===== config.mk =====
export PLATFORM = asap7
export DESIGN_NAME = pmod_debounce
export DESIGN_NICKNAME = d
export VERILOG_FILES = /design/src/rtl/pmod_pkg.sv /design/src/rtl/debounce_channel.sv /design/src/rtl/pmod_debounce.sv
export SDC_FILE = /design/constraint.sdc
export NUM_CORES = 1
export LEC_CHECK = 0
export BUFFER_PORTS_ARGS = -buffer_cell BUFx2_ASAP7_75t_R
export CELL_PAD_IN_SITES_DETAIL_PLACEMENT = 1
export CELL_PAD_IN_SITES_GLOBAL_PLACEMENT = 1
export CORE_UTILIZATION = 40
export CORNER = TC
export DETAILED_ROUTE_END_ITERATION = 8
export PLACE_DENSITY_LB_ADDON = 0.1
export SLEW_MARGIN = 20
export SYNTH_ARGS = -nofsm -noshare
export SYNTH_HDL_FRONTEND = slang
export SYNTH_SLANG_ARGS = --single-unit

===== constraint.sdc =====
# times in ps, capacitances in fF
create_clock -name clk -period 330 [get_ports clk]
set_input_delay 66 -clock clk [delete_from_list [all_inputs] [get_ports clk]]
set_output_delay 66 -clock clk [all_outputs]
set_load 5 [all_outputs]

===== src/rtl/pmod_pkg.sv =====
// rtl/pmod_pkg.sv - shared state encodings and timing defaults for PMOD button debouncing
package pmod_pkg;

  typedef enum logic [1:0] {
    ST_RELEASED     = 2'd0,
    ST_WAIT_PRESS   = 2'd1,
    ST_PRESSED      = 2'd2,
    ST_WAIT_RELEASE = 2'd3
  } btn_state_e;

  localparam int CLK_HZ      = 12000000;
  localparam int DEBOUNCE_MS = 10;

  // 10 ms at 12 MHz = 120000 cycles
  localparam int DEFAULT_DEBOUNCE_CYCLES = (CLK_HZ / 1000) * DEBOUNCE_MS;

endpackage


===== src/rtl/debounce_channel.sv =====
// rtl/debounce_channel.sv - one button: two-flop synchroniser, debounce FSM with counter,
// registered level and one-cycle press/release pulses.
module debounce_channel
  import pmod_pkg::*;
#(
  parameter int DEBOUNCE_CYCLES = DEFAULT_DEBOUNCE_CYCLES
) (
  input  logic clk,
  input  logic rst,
  input  logic pin_n,
  output logic level,
  output logic press,
  output logic rel
);

  localparam int CNT_W = $clog2(DEBOUNCE_CYCLES);
  localparam logic [CNT_W-1:0] CNT_LAST = CNT_W'(DEBOUNCE_CYCLES - 1);

  logic             sync_1;
  logic             sync_2;
  logic             p;
  btn_state_e       state;
  logic [CNT_W-1:0] cnt;

  assign p = ~sync_2;

  // Level and pulses are set on the same edge as the state change, so they stay registered.
  always_ff @(posedge clk) begin
    if (rst) begin
      sync_1 <= 1'b1;
      sync_2 <= 1'b1;
      state  <= ST_RELEASED;
      cnt    <= '0;
      level  <= 1'b0;
      press  <= 1'b0;
      rel    <= 1'b0;
    end else begin
      sync_1 <= pin_n;
      sync_2 <= sync_1;
      press  <= 1'b0;
      rel    <= 1'b0;
      case (state)
        ST_RELEASED: begin
          if (p) begin
            state <= ST_WAIT_PRESS;
            cnt   <= '0;
          end
        end
        ST_WAIT_PRESS: begin
          if (!p) begin
            state <= ST_RELEASED;
          end else if (cnt == CNT_LAST) begin
            state <= ST_PRESSED;
            level <= 1'b1;
            press <= 1'b1;
          end else begin
            cnt <= cnt + CNT_W'(1);
          end
        end
        ST_PRESSED: begin
          if (!p) begin
            state <= ST_WAIT_RELEASE;
            cnt   <= '0;
          end
        end
        ST_WAIT_RELEASE: begin
          if (p) begin
            state <= ST_PRESSED;
          end else if (cnt == CNT_LAST) begin
            state <= ST_RELEASED;
            level <= 1'b0;
            rel   <= 1'b1;
          end else begin
            cnt <= cnt + CNT_W'(1);
          end
        end
        default: state <= ST_RELEASED;
      endcase
    end
  end

endmodule


===== src/rtl/pmod_debounce.sv =====
// rtl/pmod_debounce.sv - debounces NUM_BTN active-low PMOD buttons into active-high
// levels with one-cycle press/release pulses.
module pmod_debounce
  import pmod_pkg::*;
#(
  parameter int NUM_BTN         = 3,
  parameter int DEBOUNCE_CYCLES = DEFAULT_DEBOUNCE_CYCLES
) (
  input  logic               clk,
  input  logic               rst,
  input  logic [NUM_BTN-1:0] pmod,
  output logic [NUM_BTN-1:0] btn_level,
  output logic [NUM_BTN-1:0] btn_press,
  output logic [NUM_BTN-1:0] btn_release
);

  for (genvar i = 0; i < NUM_BTN; i++) begin : g_chan
    debounce_channel #(
      .DEBOUNCE_CYCLES(DEBOUNCE_CYCLES)
    ) u_chan (
      .clk  (clk),
      .rst  (rst),
      .pin_n(pmod[i]),
      .level(btn_level[i]),
      .press(btn_press[i]),
      .rel  (btn_release[i])
    );
  end

endmodule


# Yosys cells after proc, flatten, opt, wreduce, memory -nomap -nowiden
# Index checks and enable logic that the tools add are counted.
dict set report word_totals {
  reg_bits 72
  in_bits 5
  wordCells 147
}
dict set report classes {
  addsub 3
  n_eq_ne 36
  mux 57
  bitwise 9
  n_reduce_logical 21
}
# operator count
set op_table {}
lappend op_table {{17-bit two-way mux} 15}
lappend op_table {{17-bit one-hot mux with 4 select lines} 3}
lappend op_table {{17-bit by 1-bit adder with 17-bit output (second input constant)} 3}
lappend op_table {{17-bit == test (second input constant)} 3}
lappend op_table {{2-bit two-way mux} 18}
lappend op_table {{2-bit by 1-bit inequality test with 1-bit output (second input constant)} 12}
lappend op_table {{2-bit one-hot mux with 4 select lines} 3}
lappend op_table {{4-bit AND reduction} 6}
lappend op_table {{3-bit OR reduction} 6}
lappend op_table {{1-bit two-way mux} 15}
lappend op_table {{5-bit AND reduction} 3}
lappend op_table {{2-bit == test (second input constant)} 6}
lappend op_table {{2-bit inequality test (second input constant)} 6}
lappend op_table {{3-bit by 1-bit inequality test with 1-bit output (second input constant)} 3}
lappend op_table {{3-bit inequality test (second input constant)} 3}
lappend op_table {{1-bit NOT} 9}
lappend op_table {{2-bit by 1-bit == test with 1-bit output (second input constant)} 3}
lappend op_table {{2-bit zero test} 3}
lappend op_table {{1-bit one-hot mux with 2 select lines} 3}
lappend op_table {{2-bit nonzero test} 3}

# Logic depth before layout (Yosys ltp)
# Gate-level depths: netlist (run 1).
dict set report logic_depth {
  ltp_word 4
  depth_mapped 7
}

# Modules after synthesis
# Synthesis (run 1) repeated with hierarchy kept, for this count alone.
dict set report hier_totals {
  cells_unflattened 337
  hier_area_um2 46.481
}
# module instances cells_per_inst area_each_um2 seq_area_each_um2
set by_module_without_submodules {}
lappend by_module_without_submodules {{debounce_channel at g_chan[0].u_chan ...} 2 112 15.528 6.998}
lappend by_module_without_submodules {{debounce_channel at g_chan[2].u_chan} 1 113 15.426 6.998}

# Worst setup path after synthesis (run 1)
# OpenSTA, ideal clock, no wires.
dict set report synth_timing {
  path_type {flip-flop to flip-flop}
  startpoint {register g_chan[2].u_chan.cnt[0]}
  endpoint {register g_chan[2].u_chan.cnt[14]}
  setup_ps 17.4
  arrival_ps 295.8
  t_required_ps 312.6
  slack_ps 16.9
  path_stages_with_launch 7
  period_less_slack_ps 313.1
  cell_sequence {DFFHQNx1 OR4x1 OR5x1 BUFx2 OR4x1 XOR2x2 AND2x2}
}
dict set report synth_between {
  elab_chain_cells 4
}
# item line_no
set synth_rtl {}
lappend synth_rtl {{start: declaration} debounce_channel.sv:23} ;# logic [CNT_W-1:0] cnt;
lappend synth_rtl {{start signal: assignment} debounce_channel.sv:57} ;# cnt <= cnt + CNT_W'(1);
lappend synth_rtl {{start signal: assignment} debounce_channel.sv:74} ;# cnt <= cnt + CNT_W'(1);
lappend synth_rtl {{17-bit by 1-bit adder with 17-bit output / 17-bit == test (equally long branches)} n/a}
lappend synth_rtl {{17-bit two-way mux *} {debounce_channel.sv:52, debounce_channel.sv:69}}
lappend synth_rtl {{17-bit two-way mux, on equally long branches} {debounce_channel.sv:67, debounce_channel.sv:50}}
lappend synth_rtl {{17-bit one-hot mux with 4 select lines *} debounce_channel.sv:42} ;# case (state)
# Every way passes the cells marked *; elsewhere a longest branch is shown, timed or not. The select of a mux whose other input is x is not followed.
# A chain may end at the register's enable or synchronous reset.

# Worst setup path in the final report (run 1)
dict set report layout_timing {
  startpoint {register g_chan[1].u_chan.cnt[3]}
  endpoint {register g_chan[1].u_chan.cnt[7]}
}
dict set report layout_between {
  elab_chain_cells 4
}
# item line_no
set layout_rtl {}
lappend layout_rtl {{start: declaration} debounce_channel.sv:23}
lappend layout_rtl {{start signal: assignment} debounce_channel.sv:57}
lappend layout_rtl {{start signal: assignment} debounce_channel.sv:74}
lappend layout_rtl {{17-bit by 1-bit adder with 17-bit output / 17-bit == test (equally long branches)} n/a}
lappend layout_rtl {{17-bit two-way mux *} {debounce_channel.sv:52, debounce_channel.sv:69}}
lappend layout_rtl {{17-bit two-way mux, on equally long branches} {debounce_channel.sv:67, debounce_channel.sv:50}}
lappend layout_rtl {{17-bit one-hot mux with 4 select lines *} debounce_channel.sv:42}
# Marks and branches as above.

==> flow_summary_export.csv, run 1 <==
group,metric,value,unit
pwr,cellLeakagePower,54.3,nW
outcome,status,"finished, final reports clean",
pwr,ir_drop,0.00292,V
cts,clk_path_buf_depth,2,
floorplan,ios,14,
setup_path,rr_worst_depth,5,
finish,antenna_cells,0,
cts,cts_buffers,9,
placed_design,dp_hpwl,686,um
pwr,switchingPower,0.000106,W
grt,grt_max_degree,37,
setup_path,rr_endpoint,"g_chan[1].u_chan.cnt[7]",
floorplan,core,130,um2
routing,drtAntennaViolNets,0,
setup_path,crit_required,390,ps
logic_synthesis,synth.most_common_cell,"DFFHQNx1",
logic_synthesis,synth_largest_area_cell,"DFFHQNx1",
timing,rsz0062_at_grt,"no",
setup_path,path_buf_inv,0,
placed_design,dp.cells,508,
setup_path,slowest_stage,"OR5x2",
cts,hold_buffers,0,
logic_synthesis,ys_seq_area_frac,0.399,
routing,vias,3630,
timing,finalSetupTns,0,ps
logic_synthesis,ys_ff_latch,72,
routing,finalWirelength,957,um
timing,hold_viol_final,0,
logic_synthesis,synthTopCellsByArea,"DFFHQNx1 40%, AO21x1 4.7%, INVx1 4.4%, OR3x1 4.2%, AND3x1 3.8%",
logic_synthesis,synth_top_cells_by_count,"72 x DFFHQNx1, 53 x INVx1, 28 x AO21x1, 25 x OR3x1, 24 x BUFx2",
grt,grt_pass1_vias,3488,
timing,setup_viol,0,
timing,max-slew-margin-rel,0.705,
cts,root_buffer,"BUFx4",
floorplan,die_x,13.5,um
cts,cts_sinks,72,
pwr,p_per_area,9070,nW/um2
cts,htree_levels,3,
setup_path,cp-end-kind,"flop",
pwr,p_comb_frac,0.032,
setup_path,critPathTopFamily,"simple AND/OR/NAND/NOR gates",
timing,finalMaxSlewViolations,0,
setup_path,crit_end,"g_chan[1].u_chan.cnt[7]",
finish,fin_util,0.450,
setup_path,r2r_start,"g_chan[1].u_chan.cnt[3]",
setup_path,crit_fanout,17,
setup_path,worstPathArrival,378,ps
logic_synthesis,synthArstFlopShare,0,
pwr,clockPowerShare,0.479,
setup_path,startpoint,"g_chan[1].u_chan.cnt[3]",
setup_path,critical_path_class,"flop to flop",
flow_run,cap_violations,0,
finish,fin_cells,523,
routing,drc,0,
floorplan,start_util,0.406,
timing,min_period,318,ps
setup_path,cpPeakStageDelay,65,ps
logic_synthesis,yosysTopAreaCellShare,0.399,
cts,cts_resized,0,
cts,cts_tree,"done",
cts,cts_setup_buffers,0,
pwr,seq_power_share,0.489,
routing,first_pass_iters,3,
logic_synthesis,synth_cell_types,35,
logic_synthesis,syn_area,52.7,um2
timing,clock_skew,4.07,ps
setup_path,timing.critical_path.mode_cell,"OA211x2",
timing,worst_slew_pin_slew,94.5,ps
setup_path,cp-start-kind,"flop",
hold_path,hold_class,"primary input to flop",
finish,finalNetCount,440,
setup_path,rrSetupSlack,12,ps
grt,track_usage,0.0677,
timing,post-route-period-util,0.963,
floorplan,die_height,13.5,um
logic_synthesis,synth_ff_type,"DFFHQNx1",
grt,overflow,0,
routing,wire_per_inst,1.83,um
placed_design,portBuffers,13,
floorplan,rows,42,
finish,drive_gt1_frac,0.257,
cts,path_clk_slew,23,ps
logic_synthesis,synthCells,418,
finish,syn_to_final_growth,10.8,%
timing,max_clock_freq,3.15,GHz
grt,grt_pass1_wl,1580,um
floorplan,die_area,182,um2
pwr,internal_power,0.000423,W
logic_synthesis,syn_avg_cell_area,0.126,um2
logic_synthesis,yosys_warnings,1,
logic_synthesis,syn-num-nets,423,
setup_path,cp_cell_sequence,"OR4x2 > OR5x2 > OA211x2 > OA211x2 > OR3x1",
pwr,p_sw_frac,0.201,
routing,vias_per_cell,6.94,
routing,drt_iter0_drc,86,
setup_path,crit_cells,5,
placed_design,place.gp.congestion,0.503,
cts,clkLatencyLatePin,64,ps
-- sequential cells by signal, summed over array words and instances, names as in the netlist --
register and flops:
g_chan.u_chan.level 3, g_chan.u_chan.cnt 51, g_chan.u_chan.rel 3, g_chan.u_chan.state 6
g_chan.u_chan.sync_2 3, g_chan.u_chan.sync_1 3, g_chan.u_chan.press 3
-- cell families after synthesis --
logic type | share of synthesized area
AND/OR/NAND/NOR | 0.289
flip-flops | 0.399
XOR/XNOR | 0.0213
buffers and inverters | 0.0817
AO/OA/AOI/OAI | 0.209
-- worst min-delay path by stage --
stage                            start                       to  slack (ps)  cells after the start
2_1_floorplan  g_chan[0].u_chan.sync_1  g_chan[0].u_chan.sync_2          46                      1
3_3_place_gp   g_chan[1].u_chan.sync_1  g_chan[1].u_chan.sync_2          46                      1
3_5_place_dp   g_chan[0].u_chan.sync_1  g_chan[0].u_chan.sync_2          46                      1
4_1_cts                            rst  g_chan[1].u_chan.cnt[6]          17                      2
5_1_grt                            rst  g_chan[1].u_chan.cnt[6]          16                      2
6_report                           rst  g_chan[1].u_chan.cnt[6]          19                      2
-- cells in the final DEF, fill, tap and decap left out, drive strengths merged, types with 7 or more instances in the layout --
master / netlist / routed
OA21: 12 / 12
NOR2: 18 / 18
INV: 53 / 54
OAI21: 16 / 16
OR3: 25 / 25
AOI21: 7 / 7
AND3: 23 / 23
AND2: 13 / 13
OR4: 17 / 17
NAND2: 20 / 20
AND4: 9 / 9
AO22: 10 / 10
AO21: 28 / 28
BUF: 26 / 46
AO32: 8 / 8
DFFHQN: 72 / 72
OA211: 10 / 10
OR2: 18 / 18
OR5: 11 / 11
-- power groups by stage --
stage               clock network (W)   logic, W  registers (W)
finish                       0.000253  0.0000171       0.000259
global route                 0.000266  0.0000181       0.000259
CTS                          0.000258  0.0000173       0.000259
detailed placement                  0  0.0000173       0.000270
global placement                    0  0.0000171       0.000270
floorplan                           0  0.0000145       0.000270
-- area by class of cell --
cell class	instances	area (um2)
Sequential cell	72	21.0
Inverter	53	2.32
Tap cell	84	2.45
Multi-Input combinational cell	267	27.4
Clock inverter	1	0.0729
Clock buffer	14	2.55
Timing Repair Buffer	32	2.61
Fill cell	815	71.5
-- routing by layer --
| layer | track usage | part of all wire | wire, um |
|---|---|---|---|
| M2 | 0.157 | 0.46 | 441 |
| M3 | 0.134 | 0.48 | 456 |
| M4 | 0.0166 | 0.040 | 38 |
| M5 | 0.0238 | 0.022 | 21 |
| M6 | 0 | 0 | 0 |
| M7 | 0 | 0 | 0 |
-- metrics by stage --
stage          cell area, um2  power, W  setup WS (ps)  hold slack [ps]
2_1_floorplan            52.7  0.000284           16.9             45.7
3_3_place_gp             55.7  0.000287           19.6             45.9
3_5_place_dp             55.7  0.000287           16.3             46.2
4_1_cts                  58.4  0.000534           12.8             16.9
5_1_grt                  58.4  0.000543           6.31             15.8
6_report                 58.4  0.000529           12.1             19.0
Note: power is estimated with default switching activity, not from simulation.
==> run 2: changes to the inputs <==
clock period = 300 ps   (was 330 ps; I/O delays follow)
==> flow_summary_export.csv, run 2 (synthesis results as in run 1) <==
group,metric,value,unit
outcome,status,"finished, final reports clean",
setup_path,critical_path_class,"flop to flop",
hold_path,hold_path_depth,2,
grt,grt_pass1_wl,1670,um
hold_path,min_from,"pmod[1]",
placed_design,portBuffers,13,
cts,htree_levels,3,
floorplan,core,130,um2
pwr,report.power.total,0.000513,W
routing,finalWirelength,1010,um
flow_run,cap_violations,0,
floorplan,start_util,0.406,
pwr,ir_drop,0.00291,V
cts,clk_path_buf_depth,2,
setup_path,crit_required,361,ps
finish,antenna_cells,0,
pwr,p_per_area,8450,nW/um2
setup_path,cp-end-kind,"flop",
grt,grt_pass1_vias,3669,
cts,cts_sinks,72,
floorplan,ios,14,
timing,max-slew-margin-rel,0.772,
hold_path,hold_path_end,"g_chan[1].u_chan.sync_1",
grt,track_usage,0.0712,
timing,layout_setup_ws,6.17,ps
timing,max_clock_freq,3.40,GHz
timing,post-route-period-util,0.979,
setup_path,rr_worst_depth,6,
setup_path,cp-start-kind,"flop",
routing,drtAntennaViolNets,0,
floorplan,die_area,182,um2
timing,finalSetupTns,0,ps
placed_design,place_area,58.3,um2
timing,finalMaxSlewViolations,0,
timing,setup_viol,0,
cts,cts_tree,"done",
finish,final_common_cell,"DFFHQNx1",
timing,hold_viol_final,0,
setup_path,rr_endpoint,"g_chan[1].u_chan.cnt[14]",
finish,syn_to_final_growth,15.2,%
placed_design,pre_cts_ws,4.36,ps
finish,final_cell_area,60.7,um2
cts,root_buffer,"BUFx4",
finish,top_register,"g_chan.u_chan.cnt",
cts,clkLatencyLatePin,64,ps
hold_path,hold_class,"primary input to flop",
finish,finalNetCount,472,
routing,first_pass_iters,3,
floorplan,rows,42,
setup_path,worstPathArrival,355,ps
routing,vias_per_cell,6.87,
floorplan,die_height,13.5,um
finish,largest_reg_flops,51,
routing,drt_iter0_drc,129,
timing,worst_hold_slack,16.0,ps
routing,vias,3817,
cts,path_clk_slew,24,ps
timing,rsz0062_at_grt,"no",
setup_path,r2r_start,"g_chan[1].u_chan.cnt[3]",
routing,wire_per_inst,1.82,um
setup_path,rrSetupSlack,6,ps
timing,min_period,294,ps
finish,drive_gt1_frac,0.316,
finish,n_fill_cell,868,
setup_path,crit_fanout,5,
routing,drc,0,
grt,grt_max_degree,30,
cts,cts_buffers,9,
finish,final_cell_mix,"72 x DFFHQNx1, 53 x INVx1, 49 x BUFx3, 28 x AO21x1, 24 x OR3x1",
timing,clock_skew,4.00,ps
placed_design,dp_hpwl,742,um
pwr,cellLeakagePower,59.7,nW
placed_design,place.gp.congestion,0.507,
finish,top_regs,"g_chan.u_chan.cnt: 51 flops, g_chan.u_chan.state: 6 flops",
timing,worst_slew_pin_slew,73.0,ps
floorplan,die_x,13.5,um
grt,overflow,0,
## run 2: cell types whose count changed in the layout (fill, tap and decap cells not counted), moves of 2 or more
cell    change
BUFx24      -3
BUFx10      +2
BUFx6f      +2
BUFx3      +30
## run 2: report_power, final
part / switching [W] / total, W / internal, W
Clock: 0.000104 / 0.000207 / 0.000104
Combinational: 0.0000122 / 0.0000210 / 0.00000881
Sequential: 0.00000102 / 0.000284 / 0.000283
## run 2: cell type report
class                      count  area [um2]  share of cell area
inverter                      53        2.32              0.0382
timing repair buffer          64        5.53              0.0911
multi-input combinational    267        27.5               0.454
tap                           84        2.45              0.0404
sequential                    72        21.0               0.346
clock inverter                 3       0.248             0.00409
clock buffer                  13        1.60              0.0264
## run 2: worst max-delay path: stages, from the launching register on
cell	delay, ps
DFFHQNx1	59
OR4x2	46
OR5x2	65
OA211x2	45
BUFx3	24
AO32x1	31
AND2x2	20
## run 2: how the worst max path moves through the flow
stage                                  from                        to  slack, ps  depth (start not counted)
global route        g_chan[1].u_chan.cnt[3]  g_chan[1].u_chan.cnt[14]        0.9                          6
finish              g_chan[1].u_chan.cnt[3]  g_chan[1].u_chan.cnt[14]          6                          6
global placement    g_chan[1].u_chan.cnt[0]   g_chan[1].u_chan.cnt[9]          7                          6
CTS                 g_chan[0].u_chan.cnt[4]   g_chan[0].u_chan.cnt[1]          2                          6
detailed placement  g_chan[1].u_chan.cnt[0]  g_chan[1].u_chan.cnt[16]          4                          6
floorplan           g_chan[2].u_chan.cnt[0]  g_chan[2].u_chan.cnt[14]         -5                          6
## run 2: per-layer routing
metal	GRT usage	part of all wire	wire, um
M3	0.140	0.49	500
M7	0	0	0
M4	0.0170	0.038	38
M5	0.0238	0.020	20
M6	0	0	0
M2	0.168	0.45	453
## run 2: repair_timing
item / 4_1_cts / 5_1_grt
setup endpoints to repair: 4 / 9
pin swaps: 0 / 4
setup buffers: 1 / 4
resized for setup: 0 / 3
hold buffers: 0 / 0
cloned: 0 / 1
## run 2: stage by stage
stage,instances,utilization
after global placement,534,0.449
final,556,0.467
after detailed placement,534,0.449
after global routing,556,0.467
after CTS,551,0.464
after floorplan,418,-
==> run 3: changes to the inputs <==
ABC_CLOCK_PERIOD_IN_PS = 300   (was unset)
MAX_ROUTING_LAYER = M5   (was unset)
==> flow_summary_export.csv, run 3 (synthesis results as in run 1) <==
group,metric,value,unit
routing,first_pass_iters,3,
cts,htree_levels,3,
routing,vias,3797,
setup_path,rr_endpoint,"g_chan[1].u_chan.cnt[9]",
cts,clk_path_buf_depth,2,
setup_path,rr_worst_depth,6,
setup_path,startpoint,"g_chan[1].u_chan.cnt[1]",
timing,clock_skew,3.45,ps
grt,track_usage,0.0944,
routing,wire_per_inst,1.84,um
routing,drt_iter0_drc,84,
outcome,status,"finished, final reports clean",
setup_path,crit_end,"g_chan[1].u_chan.cnt[9]",
grt,overflow,0,
finish,top_register,"g_chan.u_chan.cnt",
hold_path,hold_class,"primary input to flop",
floorplan,core,130,um2
timing,finalMaxSlewViolations,0,
setup_path,r2r_start,"g_chan[1].u_chan.cnt[1]",
placed_design,dp.cells,535,
timing,min_period,295,ps
timing,max-slew-margin-rel,0.726,
setup_path,crit_required,359,ps
cts,cts_buffers,9,
cts,path_clk_slew,22,ps
routing,finalWirelength,1020,um
timing,setup_viol,0,
finish,drive_gt1_frac,0.307,
timing,worst_slew_pin_slew,87.5,ps
finish,final_cell_mix,"72 x DFFHQNx1, 53 x INVx1, 48 x BUFx3, 28 x AO21x1, 25 x OR3x1",
grt,grt_pass1_wl,1700,um
timing,finalSetupTns,0,ps
pwr,ir_drop,0.00309,V
finish,final_common_cell,"DFFHQNx1",
finish,syn_to_final_growth,15.4,%
cts,root_buffer,"BUFx4",
pwr,cellLeakagePower,59.8,nW
floorplan,rows,42,
routing,drtAntennaViolNets,0,
grt,grt_max_degree,21,
floorplan,die_area,182,um2
pwr,p_per_area,8860,nW/um2
setup_path,rrSetupSlack,5,ps
routing,vias_per_cell,6.87,
finish,antenna_cells,0,
finish,largest_reg_flops,51,
setup_path,worstPathArrival,354,ps
setup_path,crit_fanout,7,
timing,hold_viol_final,0,
floorplan,ios,14,
cts,cts_tree,"done",
placed_design,place.gp.congestion,0.546,
finish,top_regs,"g_chan.u_chan.cnt: 51 flops, g_chan.u_chan.state: 6 flops",
setup_path,cp-start-kind,"flop",
finish,finalNetCount,471,
flow_run,cap_violations,0,
timing,post-route-period-util,0.983,
timing,max_clock_freq,3.39,GHz
cts,hold_buffers,0,
floorplan,die_x,13.5,um
setup_path,cp-end-kind,"flop",
floorplan,start_util,0.406,
finish,fin_cells,553,
grt,grt_pass1_vias,3777,
placed_design,dp_hpwl,749,um
placed_design,portBuffers,13,
cts,clkLatencyLatePin,62,ps
cts,cts_sinks,72,
setup_path,critical_path_class,"flop to flop",
floorplan,die_height,13.5,um
routing,drc,0,
[run 3: changes by cell type in the layout (fill, tap and decap cells not counted)]
cell    previous run  this run
BUFx2             14        13
BUFx24             0         1
BUFx3             49        48
BUFx4f             0         1
INVx3              2         0
INVx5              1         0
OR3x1             24        25
OR3x2              1         0
OR5x1              9        10
OR5x2              2         1
[run 3: power breakdown]
group / internal, W / total (W) / leakage (nW) / switching [W]
Sequential: 0.000283 / 0.000284 / 15.8 / 0.00000102
Combinational: 0.00000900 / 0.0000212 / 41.2 / 0.0000121
Clock: 0.000135 / 0.000233 / 2.85 / 0.0000982
[run 3: repair_timing]
action | 4_1_cts | 5_1_grt
pin swaps | 0 | 3
gates resized for setup | 0 | 1
endpoints found under the hold margin | 0 | 0
endpoints found under the setup margin | 2 | 5
gates cloned | 0 | 1
setup buffers | 1 | 2
[run 3: cell type report]
type,instances,area (um2)
clock buffer,14,2.08
inverter,53,2.32
timing repair buffer,63,5.44
multi-input combinational,267,27.5
fill,867,69.0
tap,84,2.45
sequential,72,21.0
[run 3: layer usage]
metal  share of wire  wire (um)  global-route usage
M2              0.46        466               0.168
M3              0.49        494               0.145
M4             0.035         36              0.0163
M5             0.021         21              0.0240
M6                 0          0                   -
M7                 0          0                   -
[run 3: how the worst min path moves through the flow]
stage,depth (start not counted),endpoint,from
finish,2,g_chan[1].u_chan.sync_1,pmod[1]
global route,2,g_chan[1].u_chan.sync_1,pmod[1]
global placement,1,g_chan[2].u_chan.sync_2,g_chan[2].u_chan.sync_1
detailed placement,1,g_chan[2].u_chan.sync_2,g_chan[2].u_chan.sync_1
CTS,2,g_chan[1].u_chan.sync_1,pmod[1]
floorplan,1,g_chan[0].u_chan.sync_2,g_chan[0].u_chan.sync_1
[run 3: critical path, stage by stage (launching register included)]
cell	delay, ps
DFFHQNx1	56
OR4x2	49
OR5x2	65
OA211x2	48
BUFx6f	25
AND5x1	25
AO21x1	21
[run 3: metrics by stage]
step	utilization	setup WS, ps	instance area (um2)	total power (W)	hold WS (ps)
final	0.468	5.20	60.8	0.000539	17.8
after global routing	0.468	-0.674	60.8	0.000554	11.9
after CTS	0.466	5.47	60.5	0.000543	15.3
after detailed placement	0.449	4.01	58.3	0.000318	46.3
after global placement	0.449	6.70	58.3	0.000318	46.1
after floorplan	-	-5.42	52.8	0.000313	45.7
